### src/rtl/tohost_monitor.sv
// Purpose: tohost store responder; decodes riscv-tests pass/fail/test number and runs a watchdog.
// Latency: wr_ack and status outputs are registered, visible one cycle after the store is sampled.
// Backpressure: none; every store is accepted in the cycle it is presented, and wr_ack never stalls.
module tohost_monitor #(
  parameter logic [31:0] TOHOST_ADDR   = 32'h0000_1000,
  parameter int unsigned TIMEOUT_TICKS = 5000,
  parameter int unsigned CNT_W         = 32
) (
  input  logic             clk,
  input  logic             rst,
  input  logic             wr_en,
  input  logic [31:0]      wr_addr,
  input  logic [31:0]      wr_data,
  input  logic [3:0]       wr_be,
  output logic             wr_ack,
  output logic             done,
  output logic             pass,
  output logic             fail,
  output logic             timeout,
  output logic             halt,
  output logic [30:0]      test_num,
  output logic [CNT_W-1:0] cycles
);

  typedef enum logic [1:0] {
    S_RUN,
    S_PASS,
    S_FAIL,
    S_TIMEOUT
  } state_t;

  // Counter value on the last RUN cycle before the watchdog fires.
  localparam logic [CNT_W-1:0] LAST_TICK = CNT_W'(TIMEOUT_TICKS - 1);

  state_t      state_q;
  state_t      state_d;
  logic [30:0] test_num_d;
  logic        hit;
  logic        capture;
  logic        is_pass;
  logic        is_fail;
  logic        expiry;

  // Byte offset within the word does not matter for the hit decision.
  logic unused_addr_lsbs;
  assign unused_addr_lsbs = &{1'b0, wr_addr[1:0]};

  assign hit     = wr_en && (wr_addr[31:2] == TOHOST_ADDR[31:2]);
  // Only full-word stores while still running can decide the outcome.
  assign capture = hit && (state_q == S_RUN) && (wr_be == 4'hF);
  assign is_pass = capture && (wr_data == 32'h1);
  assign is_fail = capture && wr_data[0] && (wr_data != 32'h1);
  assign expiry  = (cycles == LAST_TICK);

  // Next-state decode: a deciding store beats watchdog expiry in the same cycle.
  always_comb begin
    state_d    = state_q;
    test_num_d = test_num;
    if (state_q == S_RUN) begin
      if (is_pass) begin
        state_d = S_PASS;
      end else if (is_fail) begin
        state_d    = S_FAIL;
        test_num_d = wr_data[31:1];
      end else if (expiry) begin
        state_d = S_TIMEOUT;
      end
    end
  end

  // State, captured test number and store acknowledge.
  always_ff @(posedge clk or negedge rst) begin
    if (!rst) begin
      state_q  <= S_RUN;
      test_num <= '0;
      wr_ack   <= 1'b0;
    end else begin
      state_q  <= state_d;
      test_num <= test_num_d;
      wr_ack   <= hit;
    end
  end

  // Cycle counter: runs only in RUN, saturates at all-ones instead of wrapping.
  always_ff @(posedge clk or negedge rst) begin
    if (!rst) begin
      cycles <= '0;
    end else if ((state_q == S_RUN) && (cycles != '1)) begin
      cycles <= cycles + CNT_W'(1);
    end
  end

  assign pass    = (state_q == S_PASS);
  assign fail    = (state_q == S_FAIL);
  assign timeout = (state_q == S_TIMEOUT);
  assign done    = pass | fail | timeout;
  assign halt    = done;

endmodule

### config.mk
export PLATFORM = ihp-sg13g2
export DESIGN_NAME = tohost_monitor
export DESIGN_NICKNAME = d
export VERILOG_FILES = /design/src/rtl/tohost_monitor.sv
export SDC_FILE = /design/constraint.sdc
export NUM_CORES = 1
export LEC_CHECK = 0
export BUFFER_PORTS_ARGS = -buffer_cell sg13g2_buf_2
export CORE_AREA = 22 22 131 134
export DETAILED_ROUTE_END_ITERATION = 6
export DIE_AREA = 0 0 153 156
export PLACE_DENSITY_LB_ADDON = 0.08
export SLEW_MARGIN = 25
export SYNTH_ARGS = -nofsm -noshare
export SYNTH_HDL_FRONTEND = slang
export SYNTH_SLANG_ARGS = --single-unit
### constraint.sdc
create_clock -name clk -period 1.7 [get_ports clk]
set_clock_uncertainty 0.1 [all_clocks]
set_input_delay 0.17 -clock clk [delete_from_list [all_inputs] [get_ports clk]]
set_output_delay 0.17 -clock clk [all_outputs]
set_load 0.02 [all_outputs]
* Word level (Yosys, flattened, before mapping)
Cells that the tools add are included.
Operators by class: $add $sub $neg 1, multipliers 0, div/mod/pow operators 0, $lt $le $gt $ge 0, eq/ne operators 9, shift operators 0, mux-type cells 3, bitwise logic cells 3, reduce and logical (&&, ||, !) cells 11
Operator list (count):
- $add A32 B1 Y32 const B | 1
- $eq A32 B1 Y1 const B | 1
- $eq A32 B13 Y1 const B | 1
- $ne A32 B1 Y1 const B | 1
- $ne A32 B32 Y1 const B | 1
- $eq A30 B11 Y1 const B | 1
- $logic_and A1 B1 Y1 | 7
- $mux W2 | 3
- $eq A2 B2 Y1 const B | 2
- $eq A4 B4 Y1 const B | 1
- $reduce_and A3 Y1 | 1
- $reduce_bool A3 Y1 | 1
- $eq A2 B1 Y1 const B | 1
- $logic_not A2 Y1 | 1
- $or A1 B1 Y1 | 2
- $reduce_and A2 Y1 | 1
- $not A1 Y1 | 1
Storage, ports and cells: bits in registers 66, latch bits 0, memory bits (writable) 0, ROM bits 0, bits of input ports 71, output and inout bits 69, word-level logic and storage cells 31, memories kept 0

* Depth between registers and ports, before layout
Gate-level depths: netlist of the first run.
depth in word-level cells 8, gate-level depth with buffers 8, depth with buffers taken out 6

* Least setup slack after synthesis of the first run
No wires, ideal clock.
kind reg2reg, start point register cycles[13], end point register cycles[29], library setup time 125 ps, arrival 1197 ps, required time 1475 ps, path slack 277 ps, cell stages (with the launch flop) 7, buffers on the path 1, clock period less this slack 1423 ps, cell sequence dfrbpq_1 > nand4_1 > nor4_1 > nand3_1 > buf_1 > nor4_1 > xor2_1
On the way: longest elaborated chain between the ends 2, elaborated cells between the ends (all ways) 3, those cells by class add/sub (1); eq/ne (1); reduce/logical (1)
Ends and longest elaborated chain:
- from (decl) | RTL line 22 | output logic [CNT_W-1:0] cycles
- from (signal assigned) | RTL line 89 | cycles <= cycles + CNT_W'(1);
- branches (longest 2 deep; another with $add A32 B1 Y32)
Several ways; the timed one is not identified. A chain may end at the register's enable or synchronous reset.

* Worst setup path after layout of the first run
start point input wr_data[23], end point register test_num[16]
On the way: longest elaborated chain between the ends 4, elaborated cells between the ends (all ways) 6, those cells by class eq/ne (2); bitwise (1); reduce/logical (3)
Ends and longest elaborated chain:
- from (decl) | RTL line 13 | input logic [31:0] wr_data,
- $eq A32 B1 Y1 | RTL line 51 | assign is_pass = capture && (wr_data == 32'h1);
- $logic_and A1 B1 Y1 | RTL line 51
- $not A1 Y1 (no line)
- $reduce_and A3 Y1 (no line) (*)
- to (signal assigned) | RTL line 79 | test_num <= test_num_d;
- to (decl) | RTL line 21 | output logic [30:0] test_num,
Mark *: on every way between the ends. The rest lies on a longest branch, timed or not.

==> metrics.md, run 1 <==
| Metric | Value |
|---|---|
| Number of max-slew violations in the final report | `0` |
| Avg Cell Area, Syn | `21.2 um2` |
| Mapped cell area | `0.00562 mm2` |
| Vias in the first global route | `between 3,000 and 4,000` |
| Top post-synthesis cells by area | `dfrbpq_1 58%, mux2_1 10%, xnor2_1 6.7%` |
| Vias | `about 2,900` |
| CTS Sinks | `66` |
| CTS tree | `built` |
| Max-fanout violation count | `1` |
| Final non-filler cell total | `498` |
| Chip Height | `156 um` |
| Antenna-violating nets left | `0` |
| Initial Util | `0.473` |
| Period Utilization, post-route | `0.941` |
| Post-synthesis sequential area ratio | `0.575` |
| Inst Count DP | `roughly 430` |
| Status | `finished with violations` |
| Wl on Metal2 | `8.53 mm` |
| Diode count | `0` |
| Tap Count | `0` |
| Predominant post-synthesis flop cell | `dfrbpq_1` |
| Most frequent cells in the layout | `143 x buf_2, 66 x dfrbpq_1, 37 x buf_1` |
| CTS root buf | `buf_4` |
| Area share of the largest cell type after synthesis | `0.575` |
| CTS buffer count | `17` |
| DR DRC count | `0` |
| Syn nets | `~340` |
| CP Max Fanout | `8` |
| Warnings, synthesis | `1` |
| Post-synth top area cell | `dfrbpq_1` |
| TritonRoute pass-1 iters | `4` |
| Fin crit period | `1.60 ns` |
| Setup Viol. Count Final | `0` |
| Max clock buf depth | `2` |
| Worst hold stages | `4` |
| H-tree depth | `4` |
| Proportion of layout cells with a drive suffix above 1 | `0.329` |
| Synth cell types | `28` |
| Hold crit path type | `input pin to flop` |
| P&R area growth vs syn | `43.5%` |
| GRT overflow | `0` |
| Metal3 WL | `around 5.6 mm` |
| P per Cell Area | `423 mW/mm2` |
| Kind of critical path | `input pin to flop` |
| Final wirelength | `14.4 mm` |
| DR WL Metal4 | `262 um` |
| Die width | `about 150 um` |
| Leakage | `0.302 uW` |
| Clock transition at the registers of the reported paths | `0.03 ns` |
| Crit path launch type | `input pin` |
| Utilization after layout | `0.679` |
| Final #Nets | `557` |
| Post-Syn Instances | `265` |
| Worst EP arrival | `1.71 ns` |
| Die area | `0.0239 mm2` |
| DR iter-0 viols | `about 140` |
| Fin. Hold Viols | `0` |
| CP required | `1.81 ns` |
| CP endpoint kind | `flop` |
| Via-to-Cell Ratio | `5.79` |
| Core area | `0.0119 mm2` |
| Post-route setup slack | `0.100 ns` |
| HPWL after DPL | `11.1 mm` |
| Setup TNS | `0 ns` |
| Largest net degree at the start of global routing | `17` |
| Worst Tran Pin Value | `0.239 ns` |
| Max VDD drop | `0.00496 V` |
| Wire length per cell | `29.0 um` |
| Worst slew margin | `0.905` |
| I/O pins | `140` |
| Fill count | `556` |
| R2R cell count | `7` |
| Num rows | `29` |
| Gp weighted congestion | `about 0.57` |
| Maxcap violations | `0` |
| Failing checks | `fanout limit` |
| Synth Register Bits | `66` |
| Antenna violations before repair | `0` |
| Clk Latency, worst-skew pair | `between 0.3 and 0.4 ns` |
| Place WS | `between 0.04 and 0.05 ns` |
| All-Layer GR Usage | `0.0826` |
| First-pass GRT wire length | `about 21 mm` |
| Max Freq | `625 MHz` |
| Port buffer count | `137` |
| RSZ-0062 raised after global routing | `no` |
| Commonest non-fill, non-tap cell in the layout | `buf_2` |
[flip-flops by register name, summed over array words and instances (netlist names)]
| name | flops |
|---|---|
| cycles | 32 |
| test_num | 31 |
| state_q | 2 |
| wr_ack | 1 |
[path summary, 6_finish.rpt]
path / start / end / slack [ns]
max in group asynchronous: rst / test_num[10] / 0.64
setup / recovery: wr_data[23] / test_num[16] / 0.10
min in group asynchronous: rst / cycles[21] / 0.33
hold / removal: wr_en / wr_ack / 0.01
setup reg to reg: cycles[14] / cycles[19] / 0.19
hold reg to reg: cycles[31] / cycles[31] / 0.21
[report_power, final]
part,switching (uW),internal [uW],total [uW]
clock,449,733,1180
combinational,51.6,87.7,139
sequential,0.00000000386,2090,2090
[critical path, stage by stage]
cell,delay [ns]
dlygate4sd3_1,0.37
buf_2,0.09
nor4_1,0.19
nand4_1,0.16
nor4_1,0.21
nand3b_1,0.17
buf_2,0.18
mux2_1,0.19
[metrics by stage]
stage / instance area [um2] / hold slack (ns) / power [uW]
floorplan: 5620 / 0.167 / 2120
global placement: 7020 / 0.193 / 2200
detailed placement: 7020 / 0.203 / 2200
CTS: 8040 / 0.00780 / 3430
global route: 8070 / 0.0154 / 3520
finish: 8070 / 0.0140 / 3410
[cell usage after synthesis (all sizes together), types with 2 or more instances]
cell type / instances
inv: 12
a221oi: 2
and3: 4
mux2: 31
nand3b: 2
or4: 3
nand4: 22
buf: 12
nor4: 25
nand3: 19
xor2: 3
dfrbpq: 66
nor2: 9
nand2: 7
xnor2: 26
nor3: 7
and2: 8
[layer usage]
layer,track usage,share of wire,up-vias
Metal2,0.231,0.59,1361
Metal1,-,-,1481
Metal4,0,0.018,0
Metal5,0,0,-
Metal3,0.115,0.39,41
[final cells by class]
cell class | count | area, um2 | area share
clock buffers | 17 | 392 | 0.0486
clock inverters | 14 | 76.2 | 0.00944
inverters | 12 | 65.3 | 0.00809
multi-input cells | 175 | 2180 | 0.270
flip-flops and latches | 66 | 3230 | 0.401
repair buffers | 214 | 2120 | 0.263
[repair_timing]
item                                   CTS  global route
hold buffers                            34             0
endpoints found under the hold margin   34             0
gates resized for setup                  0             2
setup endpoints to repair                0            37
setup buffers                            0             1
[cell families after synthesis]
logic type,count (synthesis),share of synthesized area
simple gates,110,0.199
flops,66,0.575
mux,31,0.100
xor+xnor,29,0.0749
buf+inv,24,0.0407
compound gates,5,0.0103
Power figures use the tool's default switching activity.
==> run 2: changes to the inputs <==
CORE_AREA = 24 24 133 136   (was 22 22 131 134)
DIE_AREA = 0 0 157 160   (was 0 0 153 156)
==> run 2 against run 1 <==
  * The run still ends with fanout limit unresolved
  * Utilization grew 2.3 points
  * Combinational power is essentially flat
  * Global-route usage shrank 0.21 points
  * Cell count is the same
  * Final area grew 0.22%
  * Critical path depth grew 1
  * Fmax shrank 3.6%
  * Total power grew 0.30%
  * Via count shrank 1.8%
  * Largest cell class unchanged
==> metrics.md, run 2 (synthesis gave the netlist of run 1 again) <==
| Metric | Value |
|---|---|
| Status | `finished with violations (unchanged)` |
| Failing checks | `fanout limit (unchanged)` |
| Final non-filler cell total | `498 (unchanged)` |
| HPWL after DPL | `11.4 mm (was 11.1 mm)` |
| Number of max-slew violations in the final report | `0 (unchanged)` |
| Wl on Metal2 | `8.72 mm (was 8.53 mm)` |
| Max VDD drop | `0.00505 V (was 0.00496 V)` |
| Reg2reg start | `cycles[14] (unchanged)` |
| CTS Sinks | `66 (unchanged)` |
| Top reg by flops | `cycles (unchanged)` |
| Hold crit path type | `input pin to flop (unchanged)` |
| P per Cell Area | `423 mW/mm2 (about the same)` |
| Worst slew margin | `0.909 (was 0.905)` |
| Max FFs per register | `32 (unchanged)` |
| Initial Util | `0.488 (was 0.473)` |
| Setup TNS | `0 ns (unchanged)` |
| Place WS | `0.00812 ns (was 0.0475 ns)` |
| Gp weighted congestion | `0.538 (was 0.575)` |
| Die width | `157 um (was 153 um)` |
| All-Layer GR Usage | `0.0804 (was 0.0826)` |
| Final wirelength | `14.9 mm (was 14.4 mm)` |
| Fin crit period | `1.66 ns (was 1.60 ns)` |
| Leakage | `0.277 uW (was 0.302 uW)` |
| Maxcap violations | `0 (unchanged)` |
| Max clock buf depth | `2 (unchanged)` |
| CP endpoint kind | `flop (unchanged)` |
| Max Freq | `602 MHz (was 625 MHz)` |
| CP Max Fanout | `8 (unchanged)` |
| Clk Latency, worst-skew pair | `0.33 ns (about the same)` |
| DR iter-0 viols | `160 (was 143)` |
| End of the critical path | `test_num[26] (was test_num[16])` |
| Utilization after layout | `0.701 (was 0.679)` |
| CP required | `1.81 ns (about the same)` |
| TritonRoute pass-1 iters | `4 (unchanged)` |
| Tap Count | `0 (unchanged)` |
| Top Registers | `cycles: 32 flops, test_num: 31 flops, state_q: 2 flops (unchanged)` |
| Max-fanout violation count | `1 (unchanged)` |
| Metal3 WL | `5.87 mm (was 5.64 mm)` |
| Wire length per cell | `30.0 um (was 29.0 um)` |
| Final #Nets | `557 (unchanged)` |
| Post-route setup slack | `0.0399 ns (was 0.100 ns)` |
| Inst Count DP | `429 (was 432)` |
| Via-to-Cell Ratio | `5.68 (was 5.79)` |
| Commonest non-fill, non-tap cell in the layout | `buf_2 (unchanged)` |
| Antenna-violating nets left | `0 (unchanged)` |
| Period Utilization, post-route | `0.977 (was 0.941)` |
| Crit path launch type | `input pin (unchanged)` |
| DR DRC count | `0 (unchanged)` |
| Most frequent cells in the layout | `144 x buf_2, 66 x dfrbpq_1, 35 x dlygate4sd3_1 (was 143 x buf_2, 66 x dfrbpq_1, 37 x buf_1)` |
| Die area | `0.0251 mm2 (was 0.0239 mm2)` |
| CTS buffer count | `17 (unchanged)` |
| Reg-to-reg setup timing slack | `0.19 ns (about the same)` |
| Fin. Hold Viols | `0 (unchanged)` |
| Hold slack | `0.0684 ns (was 0.0140 ns)` |
| P&R area growth vs syn | `43.9% (was 43.5%)` |
| Vias | `2,831 (was 2,883)` |
| Fill count | `536 (was 556)` |
| Crit path launch | `wr_data[18] (was wr_data[23])` |
| H-tree depth | `4 (unchanged)` |
| CTS tree | `built (unchanged)` |
| Reg2reg end | `cycles[16] (was cycles[19])` |
| First-pass GRT wire length | `22.0 mm (was 21.3 mm)` |
| Proportion of layout cells with a drive suffix above 1 | `0.333 (was 0.329)` |
| Diode count | `0 (unchanged)` |
| DR WL Metal4 | `341 um (was 262 um)` |
| Num rows | `28 (was 29)` |
| Kind of critical path | `input pin to flop (unchanged)` |
| Antenna violations before repair | `0 (unchanged)` |
| Vias in the first global route | `2,950 (was 3,019)` |
| Largest net degree at the start of global routing | `17 (unchanged)` |
| GRT overflow | `0 (unchanged)` |
| I/O pins | `140 (unchanged)` |
| R2R cell count | `7 (unchanged)` |
| Chip Height | `160 um (was 156 um)` |
| Clock transition at the registers of the reported paths | `0.03 ns (about the same)` |
| Setup Viol. Count Final | `0 (unchanged)` |
| Core area | `0.0115 mm2 (was 0.0119 mm2)` |
| Worst EP arrival | `1.77 ns (was 1.71 ns)` |
| Port buffer count | `137 (unchanged)` |
| Worst Tran Pin Value | `0.227 ns (was 0.239 ns)` |
| CTS root buf | `buf_4 (unchanged)` |
## run 2: cell count changes in the layout (fill, tap and decap cells not counted)
cell / delta
buf_2: +1
buf_1: -3
buf_4: +1
dlygate4sd3_1: +1
## run 2: repair_timing
action,CTS,global route
endpoints found under the hold margin,35,0
hold buffers,35,0
gates resized for setup,0,3
endpoints found under the setup margin,0,29
setup buffers,0,3
## run 2: routing by layer
metal,vias up,track usage,part of all wire
Metal5,-,0,0
Metal4,0,0.00230,0.023
Metal3,57,0.116,0.39
Metal2,1296,0.213,0.58
Metal1,1478,-,-
## run 2: final cells by class
class / count / area (um2) / share of cell area
inverters: 12 / 65.3 / 0.00808
clock inverters: 14 / 76.2 / 0.00942
clock buffers: 17 / 392 / 0.0485
repair buffers: 214 / 2140 / 0.264
multi-input cells: 175 / 2180 / 0.270
flip-flops and latches: 66 / 3230 / 0.400
## run 2: power breakdown
| part | total [uW] | switching [uW] | internal [uW] |
|---|---|---|---|
| sequential | 2090 | 0.00000000555 | 2090 |
| combinational | 139 | 51.5 | 87.1 |
| clock | 1190 | 461 | 733 |
| total | 3420 | 513 | 2910 |
## run 2: critical path: stages
cell and delay [ns]:
dlygate4sd3_1 0.36, buf_2 0.08, nor4_1 0.18, nand4_1 0.18
nor4_2 0.20, nand3b_1 0.12, buf_4 0.12, buf_2 0.15
mux2_1 0.20
## run 2: worst min-delay path by stage
| stage | from | endpoint | slack, ns | depth (start not counted) |
|---|---|---|---|---|
| 2_1_floorplan | rst | cycles[0] | 0.17 | 0 |
| 5_1_grt | wr_be[2] | state_q[1] | 0.06 | 4 |
| 3_5_place_dp | cycles[9] | cycles[9] | 0.20 | 1 |
| 4_1_cts | wr_be[2] | state_q[1] | 0.06 | 4 |
| 6_report | wr_be[2] | state_q[1] | 0.07 | 4 |
| 3_3_place_gp | cycles[2] | cycles[2] | 0.20 | 1 |
## run 2: metrics by stage
stage / area (um2) / power [uW]
2_1_floorplan: 5620 / 2120
3_3_place_gp: 7000 / 2200
3_5_place_dp: 7000 / 2200
4_1_cts: 8040 / 3440
5_1_grt: 8090 / 3520
6_report: 8090 / 3420
==> run 3: changes to the inputs <==
ABC_AREA = 1   (was not set)
CORE_AREA = 24 24 136 139   (was 24 24 133 136)
DIE_AREA = 0 0 160 163   (was 0 0 157 160)
==> run 3 against run 2 <==
  * The flow finishes with violations (fanout limit, setup timing)
  * Total power is 0.34% higher
  * Cell count is 34% higher
  * Synthesized area is 11% higher
  * Non-clock buffer count is 36 higher
  * Routed wire length is 7.3% higher
  * Combinational power is 11% higher
  * Setup slack worse by 0.32 ns
  * Utilization is 6.1 points higher
  * Register-to-register slack worse by 0.47 ns
  * Clock power hardly changed
  * Synthesized cell count is 51% higher
  * Largest power group unchanged
==> metrics.md, run 3 <==
| Metric | Value |
|---|---|
| Mapped cell area | `0.00622 mm2 (was 0.00562 mm2)` |
| Worst slew margin | `0.902 (was 0.909)` |
| Post-route cell area | `0.00935 mm2 (was 0.00809 mm2)` |
| Period Utilization, post-route | `1.16 (was 0.977)` |
| Worst Tran Pin Value | `0.247 ns (was 0.227 ns)` |
| Setup Viol. Count Final | `32 (was 0)` |
| Kind of critical path | `flop to flop (was input pin to flop)` |
| Reg2reg end | `cycles[13] (was cycles[16])` |
| Vias in the first global route | `3,641 (was 2,950)` |
| DR WL Metal4 | `400 um (was 341 um)` |
| Proportion of layout cells with a drive suffix above 1 | `0.309 (was 0.333)` |
| Die area | `0.0261 mm2 (was 0.0251 mm2)` |
| Max VDD drop | `0.00555 V (was 0.00505 V)` |
| Largest net degree at the start of global routing | `17 (unchanged)` |
| CTS buffer count | `17 (unchanged)` |
| Top reg by flops | `cycles (unchanged)` |
| Global routing Metal2 resource utilization | `0.209 (was 0.213)` |
| Leakage | `0.263 uW (was 0.277 uW)` |
| Placed cell areas | `0.00780 mm2 (was 0.00700 mm2)` |
| Diode count | `0 (unchanged)` |
| Commonest non-fill, non-tap cell in the layout | `buf_2 (unchanged)` |
| DR DRC count | `0 (unchanged)` |
| Tap Count | `0 (unchanged)` |
| Die width | `160 um (was 157 um)` |
| Most numerous cell in the Yosys netlist | `nand2_1 (was dfrbpq_1)` |
| CP endpoint kind | `flop (unchanged)` |
| Max Freq | `506 MHz (was 602 MHz)` |
| TritonRoute pass-1 iters | `4 (unchanged)` |
| H-tree depth | `4 (unchanged)` |
| Max-fanout violation count | `1 (unchanged)` |
| Number of max-slew violations in the final report | `0 (unchanged)` |
| Synth Register Bits | `66 (unchanged)` |
| Synth cell types | `24 (was 28)` |
| Failing checks | `fanout limit, setup timing (was fanout limit)` |
| Metal4 Usage GRT | `0 (was 0.00230)` |
| Port buffer count | `137 (unchanged)` |
| Status | `finished with violations (unchanged)` |
| Final wirelength | `16.0 mm (was 14.9 mm)` |
| Wl on Metal2 | `8.41 mm (was 8.72 mm)` |
| Maxcap violations | `0 (unchanged)` |
| Top Registers | `cycles: 32 flops, test_num: 31 flops, state_q: 2 flops (unchanged)` |
| Warnings, synthesis | `1 (unchanged)` |
| HPWL after DPL | `12.2 mm (was 11.4 mm)` |
| Most frequent cells in the layout | `148 x buf_2, 79 x inv_1, 63 x dfrbpq_1 (was 144 x buf_2, 66 x dfrbpq_1, 35 x dlygate4sd3_1)` |
| Chip Height | `163 um (was 160 um)` |
| Fin. Hold Viols | `0 (unchanged)` |
| R2R cell count | `13 (was 7)` |
| Avg Cell Area, Syn | `15.6 um2 (was 21.2 um2)` |
| Clock transition at the registers of the reported paths | `0.03 ns (about the same)` |
| Predominant post-synthesis flop cell | `dfrbpq_1 (unchanged)` |
| Vias | `3,584 (was 2,831)` |
| Initial Util | `0.507 (was 0.488)` |
| Max FFs per register | `32 (unchanged)` |
| CP required | `1.80 ns (was 1.81 ns)` |
| GRT overflow | `0 (unchanged)` |
| Post-Syn Instances | `399 (was 265)` |
| Metal3 WL | `7.22 mm (was 5.87 mm)` |
| Area share of the largest cell type after synthesis | `0.520 (was 0.575)` |
| Max clock buf depth | `2 (unchanged)` |
| RSZ-0062 raised after global routing | `yes` |
| Final #Nets | `726 (was 557)` |
| Post-synth top area cell | `dfrbpq_1 (unchanged)` |
| First-pass GRT wire length | `24.2 mm (was 22.0 mm)` |
| Fin crit period | `1.98 ns (was 1.66 ns)` |
| Post-synth top cells | `73 x nand2_1, 66 x dfrbpq_1, 65 x inv_1 (was 66 x dfrbpq_1, 31 x mux2_1, 26 x xnor2_1)` |
| Reg2reg start | `cycles[1] (was cycles[14])` |
| P per Cell Area | `367 mW/mm2 (was 423 mW/mm2)` |
| Post-route setup slack | `-0.278 ns (was 0.0399 ns)` |
| Via-to-Cell Ratio | `5.37 (was 5.68)` |
| CTS root buf | `buf_4 (unchanged)` |
| Wire length per cell | `24.0 um (was 30.0 um)` |
| Gp weighted congestion | `0.590 (was 0.538)` |
| DR iter-0 viols | `168 (was 160)` |
| Hold_sp | `wr_data[0] (was wr_be[2])` |
| I/O pins | `140 (unchanged)` |
| Gr busiest metal | `Metal2 (unchanged)` |
| Crit path launch type | `flop (was input pin)` |
| Reg-to-reg setup timing slack | `-0.28 ns (was 0.19 ns)` |
| All-Layer GR Usage | `0.0830 (was 0.0804)` |
| Antenna violations before repair | `0 (unchanged)` |
| GR Util Metal3 | `0.133 (was 0.116)` |
| Worst EP arrival | `2.08 ns (was 1.77 ns)` |
| Post-synthesis sequential area ratio | `0.520 (was 0.575)` |
| Setup TNS | `-8.02 ns (was 0 ns)` |
| Antenna-violating nets left | `0 (unchanged)` |
| CTS tree | `built (unchanged)` |
| CTS Sinks | `66 (unchanged)` |
| P&R area growth vs syn | `50.3% (was 43.9%)` |
| Syn nets | `470 (was 336)` |
| Core area | `0.0123 mm2 (was 0.0115 mm2)` |
| Clk Latency, worst-skew pair | `0.33 ns (about the same)` |
| Num rows | `29 (was 28)` |
| Hold crit path type | `input pin to flop (unchanged)` |
| Hold slack | `0.0397 ns (was 0.0684 ns)` |
| Worst hold stages | `4 (unchanged)` |
| Worst Hold End | `state_q[0] (was state_q[1])` |
| Top post-synthesis cells by area | `dfrbpq_1 52%, nand2_1 8.5%, o21ai_1 7.4% (was dfrbpq_1 58%, mux2_1 10%, xnor2_1 6.7%)` |
| CP Max Fanout | `6 (was 8)` |
## run 3: cell types whose count changed in the layout (fill, tap and decap cells not counted), sizes merged, moves of 3 or more
cell / delta
nand2: +66
inv: +53
o21ai: +50
buf: +33
mux2: -25
nor3: +13
nor4: -9
and2: -7
nor2: +7
nand3: -6
nor2b: +5
and3: -4
or4: -3
## run 3: routing by layer
metal | vias up | part of all wire
Metal3 | 86 | 0.45
Metal4 | 0 | 0.025
Metal5 | - | 0
Metal2 | 1599 | 0.52
Metal1 | 1899 | -
## run 3: cells by family after synthesis
group | share of synthesized area
AO/OA/AOI/OAI | 0.0779
XOR/XNOR | 0.0630
buffers and inverters | 0.0846
flip-flops | 0.520
multiplexers | 0.0175
AND/OR/NAND/NOR | 0.237
## run 3: worst max-delay path, cell delays in order (launching register included)
cell and delay, ns:
dfrbpq_2 0.18, nand3_1 0.14, buf_4 0.12, nor3_2 0.08
nand4_1 0.16, nor3_2 0.13, nand4_1 0.18, nor3_2 0.14
nand4_1 0.15, nor2b_1 0.11, nor2b_2 0.07, buf_8 0.11
buf_8 0.08, o21ai_1 0.09
## run 3: power by group
| group | total (uW) | switching (uW) | internal, uW |
|---|---|---|---|
| Clock | 1190 | 456 | 733 |
| Sequential | 2090 | 0.00000000387 | 2090 |
| Combinational | 154 | 61.1 | 93.2 |
| Total | 3440 | 518 | 2920 |
## run 3: layout make-up
cell class              instances  area [um2]
clock buffers                  17         392
clock inverters                14        76.2
fillers                       528        2910
inverters                      65         354
multi-input cells             255        2560
flip-flops and latches         66        3240
repair buffers                250        2730
## run 3: worst max-delay path by stage
stage	start	end	slack, ns	depth (start not counted)
after floorplan	cycles[1]	cycles[19]	-0.27	13
after global placement	cycles[1]	cycles[0]	-0.14	13
after detailed placement	cycles[1]	cycles[4]	-0.21	13
after CTS	cycles[1]	cycles[27]	-0.19	12
after global routing	cycles[1]	cycles[19]	-0.49	14
final	cycles[1]	cycles[13]	-0.28	13
## run 3: what timing repair did
action                                  in CTS  in global routing
endpoints found under the hold margin       34                  0
pin swaps                                    0                  8
resized for setup                           10                 36
setup buffers                               13                  4
endpoints found under the setup margin      32                 59
hold buffers                                38                  0
## run 3: metrics by stage
stage,worst slack [ns],util,total power [uW],std cells
floorplan,-0.270,-,2130,399
global placement,-0.144,0.636,2210,582
detailed placement,-0.206,0.636,2220,582
CTS,-0.186,0.737,3460,663
global route,-0.490,0.763,3550,667
finish,-0.278,0.763,3440,667
